===== src/rtl/cheat_pkg.sv =====
// Shared constants, table entry type and character decode for cheat_code_bank.
// CHEAT_COMPARE_EN adds a ROM compare byte to every code (7 characters per slot).
package cheat_pkg;

    localparam logic [7:0] CHAR_BLANK     = 8'h02;
    localparam logic [7:0] CHAR_DIGIT_MIN = 8'h04;
    localparam logic [7:0] CHAR_DIGIT_MAX = 8'h22;

`ifdef CHEAT_COMPARE_EN
    localparam int CODE_CHARS_CFG = 7;
`else
    localparam int CODE_CHARS_CFG = 5;
`endif

    typedef struct packed {
        logic        valid;
        logic [12:0] addr;
        logic [7:0]  data;
        logic [7:0]  cmp;
    } cheat_entry_t;

    typedef enum logic [1:0] {
        IDLE,
        SCAN,
        COMMIT
    } scan_state_t;

    // {illegal, digit}; digit = (ch >> 1) - 2, and only its low nibble matters.
    function automatic logic [4:0] decodeChar(input logic [7:0] ch);
        logic       bad;
        logic [3:0] digit;
        bad   = (ch < CHAR_DIGIT_MIN) || (ch > CHAR_DIGIT_MAX) || ch[0];
        digit = ch[4:1] - 4'd2;
        return {bad, digit};
    endfunction

endpackage


===== src/rtl/cheat_code_bank_if.sv =====
// Cartridge bus lookup path: the cartridge side drives address/ROM byte,
// the cheat bank answers with a registered override.
interface cheat_bus_if;
    logic [12:0] cartAddress;
    logic [7:0]  romData;
    logic        dataOverride;
    logic [7:0]  overrideData;

    modport master (
        output cartAddress, romData,
        input  dataOverride, overrideData
    );

    modport slave (
        input  cartAddress, romData,
        output dataOverride, overrideData
    );
endinterface


===== src/rtl/cheat_char_decoder.sv =====
// On-screen character -> blank / illegal / hex digit. Purely combinational.
module cheat_char_decoder
    import cheat_pkg::*;
(
    input  logic [7:0] ch,
    output logic       blank,
    output logic       illegal,
    output logic [3:0] digit
);
    logic [4:0] dec;

    assign dec     = decodeChar(ch);
    assign blank   = (ch == CHAR_BLANK);
    assign illegal = dec[4] && !blank;
    assign digit   = dec[3:0];
endmodule


===== src/rtl/cheat_code_bank.sv =====
// Multi-slot cheat bank: scans the on-screen character buffer into a patch table
// and overrides matching cartridge reads one cycle later. Option: CHEAT_COMPARE_EN.
module cheat_code_bank
    import cheat_pkg::*;
#(
    parameter int NUM_CODES  = 3,
    parameter int CODE_CHARS = CODE_CHARS_CFG,
    parameter bit RESCAN     = 1'b1
) (
    input  logic                              CLOCK_50,
    input  logic                              reset,
    input  logic                              showCheatUI,
    input  logic [NUM_CODES*CODE_CHARS*8-1:0] cheatDigits,
    cheat_bus_if.slave                        bus,
    output logic [NUM_CODES-1:0]              codeValid,
    output logic                              scanBusy
);
    localparam int TOTAL_CHARS = NUM_CODES * CODE_CHARS;
    localparam int SLOT_W      = (NUM_CODES > 1) ? $clog2(NUM_CODES) : 1;
    localparam int CHAR_W      = $clog2(CODE_CHARS);
    localparam int CIDX_W      = $clog2(TOTAL_CHARS);
    localparam int SHADOW_W    = 4 * CODE_CHARS;

    scan_state_t          state;
    logic [SLOT_W-1:0]    slotIdx;
    logic [CHAR_W-1:0]    charIdx;
    logic [SHADOW_W-1:0]  shadow;
    logic                 bad;
    logic                 showPrev;
    cheat_entry_t         tbl [NUM_CODES];
    cheat_entry_t         newEntry;

    logic [7:0]           charArr [TOTAL_CHARS];
    logic [CIDX_W-1:0]    charSel;
    logic [7:0]           curChar;
    logic                 chBlank;
    logic                 chIllegal;
    logic [3:0]           chDigit;

    logic                 startPass;
    logic                 lastChar;
    logic                 lastSlot;

    logic [NUM_CODES-1:0] slotMatch;
    logic                 hit;
    logic [7:0]           hitData;

    for (genvar k = 0; k < TOTAL_CHARS; k++) begin : g_chars
        assign charArr[k] = cheatDigits[k*8 +: 8];
    end

    assign charSel = CIDX_W'(32'(slotIdx) * CODE_CHARS + 32'(charIdx));
    assign curChar = charArr[charSel];

    cheat_char_decoder u_dec (
        .ch      (curChar),
        .blank   (chBlank),
        .illegal (chIllegal),
        .digit   (chDigit)
    );

    assign startPass = showCheatUI && (RESCAN || !showPrev);
    assign lastChar  = (charIdx == CHAR_W'(CODE_CHARS - 1));
    assign lastSlot  = (slotIdx == SLOT_W'(NUM_CODES - 1));

    // Shadow holds d0 in its top nibble once all characters have shifted in.
    always_comb begin
        newEntry       = '0;
        newEntry.valid = !bad;
        newEntry.addr  = {1'b1, shadow[SHADOW_W-1 -: 12]};
        newEntry.data  = shadow[SHADOW_W-13 -: 8];
`ifdef CHEAT_COMPARE_EN
        newEntry.cmp   = shadow[SHADOW_W-21 -: 8];
`endif
    end

    always_ff @(posedge CLOCK_50) begin
        if (reset) begin
            state    <= IDLE;
            slotIdx  <= '0;
            charIdx  <= '0;
            shadow   <= '0;
            bad      <= 1'b0;
            showPrev <= 1'b0;
            scanBusy <= 1'b0;
            for (int i = 0; i < NUM_CODES; i++) tbl[i] <= '0;
        end else begin
            showPrev <= showCheatUI;
            unique case (state)
                IDLE: begin
                    if (startPass) begin
                        state    <= SCAN;
                        scanBusy <= 1'b1;
                        slotIdx  <= '0;
                        charIdx  <= '0;
                        bad      <= 1'b0;
                    end
                end
                SCAN: begin
                    // UI closed mid-slot: drop the partial slot, keep the table.
                    if (!showCheatUI) begin
                        state    <= IDLE;
                        scanBusy <= 1'b0;
                        slotIdx  <= '0;
                        charIdx  <= '0;
                        bad      <= 1'b0;
                    end else begin
                        shadow <= {shadow[SHADOW_W-5:0], chDigit};
                        bad    <= bad | chBlank | chIllegal;
                        if (lastChar) begin
                            state   <= COMMIT;
                            charIdx <= '0;
                        end else begin
                            charIdx <= charIdx + 1'b1;
                        end
                    end
                end
                COMMIT: begin
                    tbl[slotIdx] <= newEntry;
                    bad          <= 1'b0;
                    if (!showCheatUI || (lastSlot && !RESCAN)) begin
                        state    <= IDLE;
                        scanBusy <= 1'b0;
                        slotIdx  <= '0;
                    end else begin
                        state   <= SCAN;
                        slotIdx <= lastSlot ? '0 : slotIdx + 1'b1;
                    end
                end
                default: begin
                    state    <= IDLE;
                    scanBusy <= 1'b0;
                end
            endcase
        end
    end

    for (genvar s = 0; s < NUM_CODES; s++) begin : g_slot
        assign codeValid[s] = tbl[s].valid;
`ifdef CHEAT_COMPARE_EN
        assign slotMatch[s] = tbl[s].valid && (tbl[s].addr == bus.cartAddress)
                              && (tbl[s].cmp == bus.romData);
`else
        assign slotMatch[s] = tbl[s].valid && (tbl[s].addr == bus.cartAddress);
        logic unusedCmp;
        assign unusedCmp = ^tbl[s].cmp;
`endif
    end

`ifndef CHEAT_COMPARE_EN
    logic unusedRom;
    assign unusedRom = ^bus.romData;
`endif

    // Walk high to low so the lowest matching slot is the one left standing.
    always_comb begin
        hit     = 1'b0;
        hitData = '0;
        for (int i = NUM_CODES - 1; i >= 0; i--) begin
            if (slotMatch[i]) begin
                hit     = 1'b1;
                hitData = tbl[i].data;
            end
        end
    end

    // Reads the table before any same-cycle COMMIT lands.
    always_ff @(posedge CLOCK_50) begin
        if (reset) begin
            bus.dataOverride <= 1'b0;
            bus.overrideData <= '0;
        end else begin
            bus.dataOverride <= hit;
            bus.overrideData <= hitData;
        end
    end

endmodule


===== src/flat_wrapper.sv =====
// flat-port wrapper written by rule: the top's interface ports become plain ports
module cheat_code_bank_flat import cheat_pkg::*;
#(
    parameter int NUM_CODES  = 3,
    parameter int CODE_CHARS = CODE_CHARS_CFG,
    parameter bit RESCAN     = 1'b1
)
  (CLOCK_50, reset, showCheatUI, cheatDigits, codeValid, scanBusy, bus_cartAddress, bus_romData, bus_dataOverride, bus_overrideData);
  cheat_bus_if bus_i ();
  input  logic CLOCK_50;
  input  logic reset;
  input  logic showCheatUI;
  input  logic [NUM_CODES*CODE_CHARS*8-1:0] cheatDigits;
  output logic [NUM_CODES-1:0] codeValid;
  output logic scanBusy;
  input wire logic [$bits(bus_i.cartAddress)-1:0] bus_cartAddress;
  input wire logic [$bits(bus_i.romData)-1:0] bus_romData;
  output wire logic [$bits(bus_i.dataOverride)-1:0] bus_dataOverride;
  output wire logic [$bits(bus_i.overrideData)-1:0] bus_overrideData;
  assign bus_i.cartAddress = bus_cartAddress;
  assign bus_i.romData = bus_romData;
  assign bus_dataOverride = bus_i.dataOverride;
  assign bus_overrideData = bus_i.overrideData;
  cheat_code_bank #(.NUM_CODES(NUM_CODES), .CODE_CHARS(CODE_CHARS), .RESCAN(RESCAN)) u_core (.CLOCK_50(CLOCK_50), .reset(reset), .showCheatUI(showCheatUI), .cheatDigits(cheatDigits), .bus(bus_i), .codeValid(codeValid), .scanBusy(scanBusy));
endmodule

===== config.mk =====
export PLATFORM = asap7
export DESIGN_NAME = cheat_code_bank_flat
export DESIGN_NICKNAME = d
export VERILOG_FILES = /design/src/rtl/cheat_pkg.sv /design/src/rtl/cheat_code_bank_if.sv /design/src/rtl/cheat_char_decoder.sv /design/src/rtl/cheat_code_bank.sv /design/src/flat_wrapper.sv
export SDC_FILE = /design/constraint.sdc
export NUM_CORES = 1
export LEC_CHECK = 0
export ABC_AREA = 1
export BUFFER_PORTS_ARGS = -buffer_cell BUFx4_ASAP7_75t_R
export CAP_MARGIN = 20
export CORE_UTILIZATION = 56
export CORNER = TC
export DETAILED_ROUTE_END_ITERATION = 8
export PLACE_DENSITY_LB_ADDON = 0.2
export SETUP_SLACK_MARGIN = 5.0
export SYNTH_ARGS = -nofsm -noshare
export SYNTH_HDL_FRONTEND = slang
export SYNTH_SLANG_ARGS = --single-unit
export TNS_END_PERCENT = 10

===== constraint.sdc =====
# times in ps, capacitances in fF
create_clock -name CLOCK_50 -period 470 [get_ports CLOCK_50]
set_input_delay 94 -clock CLOCK_50 [delete_from_list [all_inputs] [get_ports CLOCK_50]]
set_output_delay 94 -clock CLOCK_50 [all_outputs]
set_load 1 [all_outputs]

==> Implementation_results.wiki, run 1 <==
{| class="wikitable"
! Metric !! Value
|-
| Share of async-settable or async-resettable flops after synthesis || 0%
|-
| Design Power || 512 uW
|-
| Area share of the largest cell type after synthesis || 31.3%
|-
| Clock-pin transition on the worst setup and hold timing paths || 30 ps
|-
| Wirelength, routed || 1.99 mm
|-
| Class of the worst hold path || input port to flip-flop
|-
| Initial standard-cell utilization of the core || 56.9%
|-
| Syn Nets || 945
|-
| Pin count of the biggest net entering global routing || 53
|-
| Final number of max-transition violations || 0
|-
| Cts hold-fix bufs || 0
|-
| Area growth from synthesis to layout || 16.5%
|-
| Max Fanout on Critical Path || 23
|-
| Setup-failing EPs final || 0
|-
| Syn Std Cell Area || 96.8 um2
|-
| Die boundary height || 15.1 um
|-
| Register area || 30.3 um2
|-
| Arrival time reported for the critical path endpoint || 483 ps
|-
| Areal power density over the cells || 4540 nW/um2
|-
| Number of distinct standard cells referenced by the synthesized netlist || 41
|-
| Maximum clock skew at final layout || 5.38 ps
|-
| Core Area || 170 um2
|-
| Run status || completed
|-
| Clock tree from TritonCTS || done
|-
| Clock sink count || 104
|-
| Wire length of the first global-routing pass || 3.24 mm
|-
| Critical path endpoint category || flip-flop
|-
| Accumulated negative setup slack || 0 ps
|-
| Sequential cell area fraction in the yosys report || 31.3%
|-
| Length of the first detailed-routing pass in iterations || 4
|-
| Post-DR wirelength/cell || 1.95 um
|-
| Number of synthesized register bits || 104
|-
| Overall Global Routing Usage || 10.8%
|-
| Peak supply drop || 0.00154 V
|-
| Area taken by multi-input logic gates || 54.7 um2
|-
| Number of nets in the layout || 1066
|-
| Antenna diode count || 0
|-
| Setup repair after global routing missed its margin || no
|-
| Port buffer count || 148
|-
| Detail-routed via count per cell || 6.97
|-
| Total gr overflow || 0
|-
| Cell Rows || 48
|-
| Number of cells in the finished layout apart from fillers || 1022
|-
| # Max-Cap Violations || 0
|-
| Synth area leader || DFFHQNx1_ASAP7_75t_R
|-
| Top-level I/O count || 157
|-
| Data required time at the worst endpoint || 525 ps
|-
| Layout fillers || 902
|-
| Type of element launching the critical path || flip-flop
|-
| Max Clock Freq || 2330 MHz
|-
| Drc violations || 0
|-
| X dimension of the die || 15.1 um
|-
| Setup ws final || 41.2 ps
|-
| Synthesized area per cell || 0.121 um2
|-
| Final Core Density || 66.4%
|-
| Worst-case setup slack after placement || 45.2 ps
|-
| Buffers inserted during post-CTS setup optimization || 0
|-
| Final cycle utilization of the critical path || 91.2%
|-
| Number of warning messages in the yosys log || 1
|-
| Number of cells after detailed placement || 1006
|-
| Ratio of cells with drive above 1 in the final layout || 29.9%
|-
| Flip-flop cell with the highest count after synthesis || DFFHQNx1_ASAP7_75t_R
|-
| Top cells by area, synth || DFFHQNx1_ASAP7_75t_R 31%, AOI21x1_ASAP7_75t_R 8.3%, AO22x1_ASAP7_75t_R 7.3%
|-
| Number of endpoints with negative hold slack in the final report || 0
|-
| Final critical path time including I/O delays and setup || 429 ps
|-
| HPWL after detailed placement || 1.57 mm
|-
| Via count of the first global-routing pass || 7027
|-
| Vias post-DR || 7127
|-
| Root buf cell || BUFx4_ASAP7_75t_R
|-
| # resized after CTS || 0
|-
| Transition time of the tightest slew-check pin || 163 ps
|-
| Internal reg-to-reg setup slack || 41 ps
|-
| Slew HR || 49.0%
|-
| Antenna viol nets, final || 0
|-
| Die area || 229 um2
|-
| M4 wirelength from detailed routing || 216 um
|-
| Start-to-end type of the worst setup path || flip-flop to flip-flop
|-
| M3 Wirelength || 970 um
|-
| Worst-Skew Late Latency || 67 ps
|-
| DRT iter0 DRCs || 104
|-
| Leakage || 0.101 uW
|-
| M2 layer wirelength in the final routing || 707 um
|-
| Maximum count of clock buffers along a single path || 2
|-
| H-tree Lvls || 3
|-
| GPL Wtd Cong || 0.553
|-
| Cells after synthesis || 800
|-
| Total CTS buffers || 9
|}
## cells in the mapped netlist (2+ instances only)
| master | count |
|---|---|
| BUFx6f_ASAP7_75t_R | 6 |
| OA22x2_ASAP7_75t_R | 2 |
| XOR2x2_ASAP7_75t_R | 10 |
| OR2x2_ASAP7_75t_R | 7 |
| DFFHQNx1_ASAP7_75t_R | 104 |
| AO22x1_ASAP7_75t_R | 54 |
| AOI21x1_ASAP7_75t_R | 69 |
| AND3x1_ASAP7_75t_R | 6 |
| NOR2x1_ASAP7_75t_R | 56 |
| NOR3x1_ASAP7_75t_R | 14 |
| OAI21x1_ASAP7_75t_R | 46 |
| OR4x1_ASAP7_75t_R | 4 |
| BUFx12f_ASAP7_75t_R | 3 |
| AOI22x1_ASAP7_75t_R | 7 |
| OR3x1_ASAP7_75t_R | 16 |
| AO32x1_ASAP7_75t_R | 21 |
| AOI221x1_ASAP7_75t_R | 4 |
| OA211x2_ASAP7_75t_R | 2 |
| OA21x2_ASAP7_75t_R | 53 |
| INVx1_ASAP7_75t_R | 152 |
| NAND3x1_ASAP7_75t_R | 4 |
| AND4x1_ASAP7_75t_R | 3 |
| BUFx3_ASAP7_75t_R | 6 |
| XNOR2x2_ASAP7_75t_R | 5 |
| BUFx2_ASAP7_75t_R | 33 |
| NAND2x1_ASAP7_75t_R | 64 |
| AOI211x1_ASAP7_75t_R | 3 |
| AO21x1_ASAP7_75t_R | 14 |
| XOR2x1_ASAP7_75t_R | 2 |
| AND2x2_ASAP7_75t_R | 19 |
## cell type report
cell class | count | area share (%)
sequential | 104 | 26.9
inverter | 152 | 5.89
timing repair buffer | 161 | 14.6
clock buffer | 13 | 1.27
clock inverter | 3 | 0.413
tap | 96 | 2.48
multi-input combinational | 493 | 48.5
## cell families (layout without fill, tap and decap cells)
group           after synthesis  after routing  share of synthesized area (%)
flops                       104            104                           31.3
fa+ha+maj                     2              2                          0.346
compound gates              277            277                           33.8
xor+xnor                     18             18                           3.03
simple gates                196            196                           19.3
buf+inv                     203            329                           12.2
## sequential cells by signal, summed over array words and instances, names as in the netlist, 2 cells and up
register and cells:
u_core.tbl 66, u_core.bus.overrideData 8, u_core.shadow 20, u_core.state 2, u_core.slotIdx 2, u_core.charIdx 3
## report_power, final
group | total [uW] | switching [uW] | internal [uW] | leakage (uW)
Combinational | 103 | 49.3 | 53.3 | 0.0765
Clock | 143 | 86.5 | 56.7 | 0.00202
Sequential | 266 | 1.55 | 265 | 0.0228
Total | 512 | 137 | 375 | 0.101
## layer usage
metal	vias up	share of wire, %	global-route usage, %
M1	2895	-	-
M2	3755	35	22.9
M3	390	49	21.8
M4	87	11	4.45
M5	0	4.9	3.54
M6	0	0	0
M7	-	0	0
## through the flow
| step | area [um2] | hold slack (ps) |
|---|---|---|
| after floorplan | 96.8 | 61.5 |
| after global placement | 111 | 62.4 |
| after detailed placement | 111 | 62.7 |
| after CTS | 113 | 57.0 |
| after global routing | 113 | 55.6 |
| final | 113 | 59.9 |
## placed cells by master, fill, tap and decap left out, drive strengths merged, types with 19 or more instances in the layout
cell / n
AO22: 54
OA21: 53
NOR2: 57
AND2: 19
INV: 154
AOI21: 69
DFFHQN: 104
OAI21: 46
NAND2: 64
AO32: 21
BUF: 174
## critical path, stage by stage (launching register included)
cell and delay, ps:
DFFHQNx1_ASAP7_75t_R 61, NOR2x1_ASAP7_75t_R 19, INVx1_ASAP7_75t_R 17, FAx1_ASAP7_75t_R 69, INVx1_ASAP7_75t_R 38, BUFx3_ASAP7_75t_R 61, AOI21x1_ASAP7_75t_R 23, NAND2x1_ASAP7_75t_R 19
AOI21x1_ASAP7_75t_R 13, OAI21x1_ASAP7_75t_R 18, NAND2x1_ASAP7_75t_R 15, XOR2x2_ASAP7_75t_R 35, OA21x2_ASAP7_75t_R 20
## final timing paths
kind,startpoint,end,cells past startpoint
max,u_core.charIdx[0],u_core.shadow[2],12
min,reset,u_core.state[0],2
max reg2reg,u_core.charIdx[0],u_core.shadow[2],12
min reg2reg,u_core.tbl[0][1],u_core.tbl[0][1],2
(Power assumes the default switching activity.)
==> run 2: changes to the inputs <==
Settings changed: GPL_TIMING_DRIVEN set to 0.
==> run 2 against run 1 <==
Via count increased by 1.4%. Clock power grew 3%. Register-to-register slack got worse by 12 ps. Cell count increased by 3.5%. Largest cell class unchanged. Sequential share of layout area is 0.82 points lower. Worst setup slack got worse by 12 ps. Design area is 3.2% higher. First-iteration DRC count up 37%. Die area is the same. Largest power group unchanged. Non-clock buffer count up 36. Global-route usage grew 0.17 points. Hold slack got worse by 2.0 ps.
==> Implementation_results.wiki, run 2 (same netlist as run 1, synthesis figures left out) <==
{| class="wikitable"
! Metric !! Value
|-
| Final critical path time including I/O delays and setup || 441 ps (was 429 ps)
|-
| Design Power || 521 uW (was 512 uW)
|-
| Clock sink count || 104 (unchanged)
|-
| DRT iter0 DRCs || 142 (was 104)
|-
| Vias post-DR || 7230 (was 7127)
|-
| Worst Hold Depth || 2 (unchanged)
|-
| Antenna diode count || 0 (unchanged)
|-
| Max Fanout on Critical Path || 10 (was 23)
|-
| Flip-flop count of the largest register, all copies and words added || 66 (unchanged)
|-
| Most frequent cells in the layout || 155 x BUFx4_ASAP7_75t_R, 151 x INVx1_ASAP7_75t_R, 104 x DFFHQNx1_ASAP7_75t_R (was 157 x BUFx4_ASAP7_75t_R, 152 x INVx1_ASAP7_75t_R, 104 x DFFHQNx1_ASAP7_75t_R)
|-
| Areal power density over the cells || 4470 nW/um2 (was 4540 nW/um2)
|-
| Run status || completed (unchanged)
|-
| Final cycle utilization of the critical path || 93.7% (was 91.2%)
|-
| Core Area || 170 um2 (unchanged)
|-
| Initial standard-cell utilization of the core || 56.9% (unchanged)
|-
| Arrival time reported for the critical path endpoint || 493 ps (was 483 ps)
|-
| Wirelength, routed || 2.02 mm (was 1.99 mm)
|-
| Clock tree from TritonCTS || done (unchanged)
|-
| Peak supply drop || 0.00180 V (was 0.00154 V)
|-
| Slew HR || 68.8% (was 49.0%)
|-
| Final worst hold slack || 57.9 ps (was 59.9 ps)
|-
| Data required time at the worst endpoint || 523 ps (was 525 ps)
|-
| Area growth from synthesis to layout || 20.2% (was 16.5%)
|-
| H-tree Lvls || 3 (unchanged)
|-
| Overall Global Routing Usage || 11.0% (was 10.8%)
|-
| Number of endpoints with negative hold slack in the final report || 0 (unchanged)
|-
| Number of nets in the layout || 1102 (was 1066)
|-
| Length of the first detailed-routing pass in iterations || 3 (was 4)
|-
| Number of cells in the finished layout apart from fillers || 1058 (was 1022)
|-
| Wire length of the first global-routing pass || 3.27 mm (was 3.24 mm)
|-
| Register ranked first by flip-flop count || u_core.tbl (unchanged)
|-
| Detail-routed via count per cell || 6.83 (was 6.97)
|-
| Setup repair after global routing missed its margin || no (unchanged)
|-
| Total CTS buffers || 9 (unchanged)
|-
| Die area || 229 um2 (unchanged)
|-
| Ratio of cells with drive above 1 in the final layout || 32.7% (was 29.9%)
|-
| Class of the worst hold path || input port to flip-flop (unchanged)
|-
| Setup-failing EPs final || 0 (unchanged)
|-
| M2 layer wirelength in the final routing || 709 um (was 707 um)
|-
| Depth of the most critical reg-to-reg path || 16 (was 12)
|-
| Registers with the most flip-flops || u_core.tbl (66), u_core.shadow (20), u_core.bus.overrideData (8) (unchanged)
|-
| Final number of max-transition violations || 0 (unchanged)
|-
| Number of cells after detailed placement || 1042 (was 1006)
|-
| X dimension of the die || 15.1 um (unchanged)
|-
| Type of element launching the critical path || flip-flop (unchanged)
|-
| Most frequent standard cell in the layout excluding fill and tap cells || BUFx4_ASAP7_75t_R (unchanged)
|-
| Clock-pin transition on the worst setup and hold timing paths || 28 ps (was 30 ps)
|-
| M4 wirelength from detailed routing || 239 um (was 216 um)
|-
| Maximum count of clock buffers along a single path || 2 (unchanged)
|-
| Max Clock Freq || 2270 MHz (was 2330 MHz)
|-
| Start-to-end type of the worst setup path || flip-flop to flip-flop (unchanged)
|-
| Maximum clock skew at final layout || 4.40 ps (was 5.38 ps)
|-
| Cell Rows || 48 (unchanged)
|-
| Top-level I/O count || 157 (unchanged)
|-
| Via count of the first global-routing pass || 6962 (was 7027)
|-
| HPWL after detailed placement || 1.69 mm (was 1.57 mm)
|-
| Transition time of the tightest slew-check pin || 99.7 ps (was 163 ps)
|-
| Drc violations || 0 (unchanged)
|-
| Antenna viol nets, final || 0 (unchanged)
|-
| Pin count of the biggest net entering global routing || 16 (was 53)
|-
| GPL Wtd Cong || 0.556 (was 0.553)
|-
| Post-DR wirelength/cell || 1.90 um (was 1.95 um)
|-
| M3 Wirelength || 962 um (was 970 um)
|-
| Die boundary height || 15.1 um (unchanged)
|-
| # Max-Cap Violations || 0 (unchanged)
|-
| Critical path endpoint category || flip-flop (unchanged)
|-
| Port buffer count || 146 (was 148)
|-
| Worst-Skew Late Latency || 65 ps (was 67 ps)
|-
| Leakage || 0.109 uW (was 0.101 uW)
|-
| Total gr overflow || 0 (unchanged)
|-
| Root buf cell || BUFx4_ASAP7_75t_R (unchanged)
|}
run 2: critical path, stage by stage, from the launching register on:
cell and delay (ps):
DFFHQNx1_ASAP7_75t_R 66, BUFx6f_ASAP7_75t_R 30, NOR2x2_ASAP7_75t_R 23, INVx1_ASAP7_75t_R 19
FAx1_ASAP7_75t_R 52, BUFx2_ASAP7_75t_R 33, BUFx5_ASAP7_75t_R 36, BUFx6f_ASAP7_75t_R 30
NAND3x1_ASAP7_75t_R 19, NAND2x1_ASAP7_75t_R 12, OAI21x1_ASAP7_75t_R 17, NOR2x1_ASAP7_75t_R 13
NOR2x1_ASAP7_75t_R 20, NAND2x1_ASAP7_75t_R 13, OAI21x1_ASAP7_75t_R 14, OAI21x1_ASAP7_75t_R 12
NAND2x1_ASAP7_75t_R 11
run 2: worst paths after layout:
check / from / end / slack (ps)
worst min-delay path: reset / u_core.slotIdx[1] / 58
worst max-delay path: u_core.slotIdx[0] / u_core.bad / 29
worst max register to register: u_core.slotIdx[0] / u_core.bad / 29
worst min register to register: u_core.tbl[0][6] / u_core.tbl[0][6] / 63
run 2: layout make-up:
class                           count  area, um2
Multi-Input combinational cell    493       54.8
Fill cell                         930       53.7
Sequential cell                   104       30.3
Timing Repair Buffer              146       14.9
Inverter                          152       6.66
Buffer                             51       5.18
Tap cell                           96       2.80
Clock buffer                       15       1.71
Clock inverter                      1     0.0729
run 2: what timing repair did:
item	CTS	global route
setup buffers	0	0
setup endpoints to repair	1	1
resized for setup	3	1
hold buffers	0	0
cloned	0	0
pin swaps	0	0
run 2: per-layer routing:
metal  track usage [%]  vias up  part of all wire, %
M6                   0        0                    0
M7                   0        -                    0
M4                4.47       97                   12
M5                3.75        0                  5.2
M2                23.0     3749                   35
M3                22.2      418                   48
M1                   -     2966                    -
run 2: power breakdown:
group          leakage (uW)  switching [uW]  internal [uW]
Clock               0.00217            81.9           65.2
Sequential           0.0228            1.53            265
Combinational        0.0839            50.6           56.6
Total                 0.109             134            387
run 2: through the flow:
stage | utilization (%) | instance area [um2] | worst slack [ps] | setup TNS, ps
floorplan | - | 96.8 | 34.3 | 0
global placement | 67.3 | 115 | -5.02 | -5.02
detailed placement | 67.3 | 115 | -5.49 | -5.49
CTS | 68.4 | 116 | 22.2 | 0
global route | 68.4 | 116 | 12.9 | 0
finish | 68.4 | 116 | 29.5 | 0
==> run 3: changes to the inputs <==
Settings changed: CORE_UTILIZATION 56 to 34.
==> run 3 against run 2 <==
First-iteration DRC count fell by 31%. Non-clock buffer count increased by 1. Flip-flop and latch count unchanged. Clock-buffer cell count unchanged. Sequential power about the same. Combinational power hardly changed. Sequential share of layout area fell by 0.36 points. Power is 8.6% higher. Register-to-register slack got worse by 4 ps. Critical path depth is 2 lower. Largest power group unchanged.
==> Implementation_results.wiki, run 3 (same netlist as run 1, synthesis figures left out) <==
{| class="wikitable"
! Metric !! Value
|-
| Share of total power in sequential cells || 47.1% (was 51.1%)
|-
| Root buf cell || BUFx4_ASAP7_75t_R (unchanged)
|-
| Clock sink count || 104 (unchanged)
|-
| Worst-case setup slack after placement || -20.3 ps (was -5.49 ps)
|-
| Registers with the most flip-flops || u_core.tbl (66), u_core.shadow (20), u_core.bus.overrideData (8) (unchanged)
|-
| Worst Hold Depth || 2 (unchanged)
|-
| Termination of the worst setup path || u_core.shadow[3] (was u_core.bad)
|-
| Switching share of total power || 24.9% (was 25.7%)
|-
| Antenna diode count || 0 (unchanged)
|-
| Total net switching power || 141 uW (was 134 uW)
|-
| Most frequent cells in the layout || 155 x BUFx4_ASAP7_75t_R, 151 x INVx1_ASAP7_75t_R, 104 x DFFHQNx1_ASAP7_75t_R (unchanged)
|-
| P_int || 424 uW (was 387 uW)
|-
| Number of cells in the finished layout apart from fillers || 1087 (was 1058)
|-
| Arrival time reported for the critical path endpoint || 501 ps (was 493 ps)
|-
| DRT iter0 DRCs || 98 (was 142)
|-
| Initial standard-cell utilization of the core || 34.3% (was 56.9%)
|-
| Final number of max-transition violations || 0 (unchanged)
|-
| Flip-flop count of the largest register, all copies and words added || 66 (unchanged)
|-
| Worst-Skew Late Latency || 68 ps (was 65 ps)
|-
| Pin count of the biggest net entering global routing || 17 (was 16)
|-
| Critical path origin || u_core.slotIdx[0] (unchanged)
|-
| Peak supply drop || 0.00174 V (was 0.00180 V)
|-
| Antenna viol nets, final || 0 (unchanged)
|-
| Number of endpoints with negative hold slack in the final report || 0 (unchanged)
|-
| Reg-to-Reg Start || u_core.slotIdx[0] (unchanged)
|-
| Number of cells after detailed placement || 1070 (was 1042)
|-
| Clock tree from TritonCTS || done (unchanged)
|-
| Number of nets in the layout || 1103 (was 1102)
|-
| Register ranked first by flip-flop count || u_core.tbl (unchanged)
|-
| Area growth from synthesis to layout || 21.9% (was 20.2%)
|-
| GPL Wtd Cong || 0.575 (was 0.556)
|-
| Leakage || 0.110 uW (was 0.109 uW)
|-
| Most frequent standard cell in the layout excluding fill and tap cells || BUFx4_ASAP7_75t_R (unchanged)
|-
| Maximum clock skew at final layout || 4.87 ps (was 4.40 ps)
|-
| HPWL after detailed placement || 1.89 mm (was 1.69 mm)
|-
| Depth of the most critical reg-to-reg path || 14 (was 16)
|-
| Maximum count of clock buffers along a single path || 2 (unchanged)
|-
| Start-to-end type of the worst setup path || flip-flop to flip-flop (unchanged)
|-
| Wirelength, routed || 2.27 mm (was 2.02 mm)
|-
| Type of element launching the critical path || flip-flop (unchanged)
|-
| Ratio of cells with drive above 1 in the final layout || 32.8% (was 32.7%)
|-
| Final critical path time including I/O delays and setup || 444 ps (was 441 ps)
|-
| Critical path endpoint category || flip-flop (unchanged)
|-
| Overall Global Routing Usage || 7.83% (was 11.0%)
|-
| Post-DR wirelength/cell || 2.09 um (was 1.90 um)
|-
| Max Clock Freq || 2250 MHz (was 2270 MHz)
|-
| H-tree Lvls || 3 (unchanged)
|-
| Final cycle utilization of the critical path || 94.5% (was 93.7%)
|-
| Cell Rows || 62 (was 48)
|-
| Class of the worst hold path || input port to flip-flop (unchanged)
|-
| Core Area || 282 um2 (was 170 um2)
|-
| Die area || 356 um2 (was 229 um2)
|-
| Setup ws final || 25.8 ps (was 29.5 ps)
|-
| Length of the first detailed-routing pass in iterations || 4 (was 3)
|-
| Data required time at the worst endpoint || 527 ps (was 523 ps)
|-
| Port buffer count || 146 (unchanged)
|-
| Clock-pin transition on the worst setup and hold timing paths || 30 ps (was 28 ps)
|-
| Transition time of the tightest slew-check pin || 99.1 ps (was 99.7 ps)
|-
| Max Fanout on Critical Path || 10 (unchanged)
|-
| Die boundary height || 18.9 um (was 15.1 um)
|-
| Areal power density over the cells || 4790 nW/um2 (was 4470 nW/um2)
|-
| Worst reg2reg path endpoint || u_core.shadow[3] (was u_core.bad)
|-
| Setup repair after global routing missed its margin || no (unchanged)
|-
| Drc violations || 0 (unchanged)
|-
| Internal reg-to-reg setup slack || 26 ps (was 29 ps)
|-
| Detail-routed via count per cell || 6.55 (was 6.83)
|-
| Share of power burned in the clock network || 33.9% (was 28.2%)
|-
| Top-level I/O count || 157 (unchanged)
|-
| X dimension of the die || 18.9 um (was 15.1 um)
|-
| # Max-Cap Violations || 0 (unchanged)
|-
| Design Power || 566 uW (was 521 uW)
|-
| Final Core Density || 41.8% (was 68.4%)
|-
| Vias post-DR || 7115 (was 7230)
|-
| Via count of the first global-routing pass || 6783 (was 6962)
|-
| Total CTS buffers || 9 (unchanged)
|-
| Combinational Power Share || 19.1% (was 20.6%)
|-
| Slew HR || 69.0% (was 68.8%)
|-
| Run status || completed (unchanged)
|-
| Wire length of the first global-routing pass || 3.55 mm (was 3.27 mm)
|-
| Setup-failing EPs final || 0 (unchanged)
|-
| Total gr overflow || 0 (unchanged)
|}
-- run 3: per-layer routing --
layer	wire [um]	GRT usage [%]	up-vias
M3	1050	15.0	314
M2	933	17.4	3764
M4	214	3.55	67
M1	-	-	2968
M5	78	2.36	2
M7	0	0	-
M6	0	0	0
-- run 3: what timing repair did --
| action | 4_1_cts | 5_1_grt |
|---|---|---|
| resized for setup | 2 | 1 |
| setup buffers | 0 | 1 |
| hold buffers | 0 | 0 |
| endpoints found under the setup margin | 4 | 2 |
-- run 3: worst max-delay path: stages, from the launching register on --
cell and delay, ps:
DFFHQNx1_ASAP7_75t_R 65, BUFx6f_ASAP7_75t_R 30, NOR2x2_ASAP7_75t_R 23, INVx1_ASAP7_75t_R 19
FAx1_ASAP7_75t_R 54, BUFx2_ASAP7_75t_R 34, BUFx5_ASAP7_75t_R 35, AOI21x1_ASAP7_75t_R 20
AND2x2_ASAP7_75t_R 25, OAI21x1_ASAP7_75t_R 11, NOR2x1_ASAP7_75t_R 16, NOR2x1_ASAP7_75t_R 20
NAND2x1_ASAP7_75t_R 27, XOR2x1_ASAP7_75t_R 25, OA21x2_ASAP7_75t_R 22
-- run 3: cell type report --
type	instances	area, um2
Inverter	152	6.66
Timing Repair Buffer	147	15.0
Multi-Input combinational cell	493	54.8
Clock inverter	1	0.0729
Sequential cell	104	30.3
Tap cell	124	3.62
Buffer	51	5.16
Clock buffer	15	2.43
Fill cell	1499	164
-- run 3: power by group through the flow --
stage	Sequential (uW)	Combinational, uW	Clock [uW]
final	266	108	191
after global routing	266	113	201
after CTS	266	109	193
after detailed placement	278	109	0
after global placement	278	108	0
after floorplan	278	65.2	0
-- run 3: worst min-delay path by stage --
| stage | start | endpoint | slack, ps |
|---|---|---|---|
| 2_1_floorplan | u_core.tbl[0][0] | u_core.tbl[0][0] | 61 |
| 3_3_place_gp | u_core.tbl[0][4] | u_core.tbl[0][4] | 62 |
| 3_5_place_dp | u_core.tbl[0][4] | u_core.tbl[0][4] | 63 |
| 4_1_cts | reset | u_core.slotIdx[1] | 53 |
| 5_1_grt | reset | u_core.slotIdx[1] | 52 |
| 6_report | reset | u_core.slotIdx[1] | 54 |
-- run 3: stage by stage --
stage          cell area [um2]  setup TNS, ps  hold slack, ps
2_1_floorplan             96.8              0            61.5
3_3_place_gp               115          -44.8            62.2
3_5_place_dp               115          -36.9            62.9
4_1_cts                    118              0            53.0
5_1_grt                    118              0            51.5
6_report                   118              0            54.2
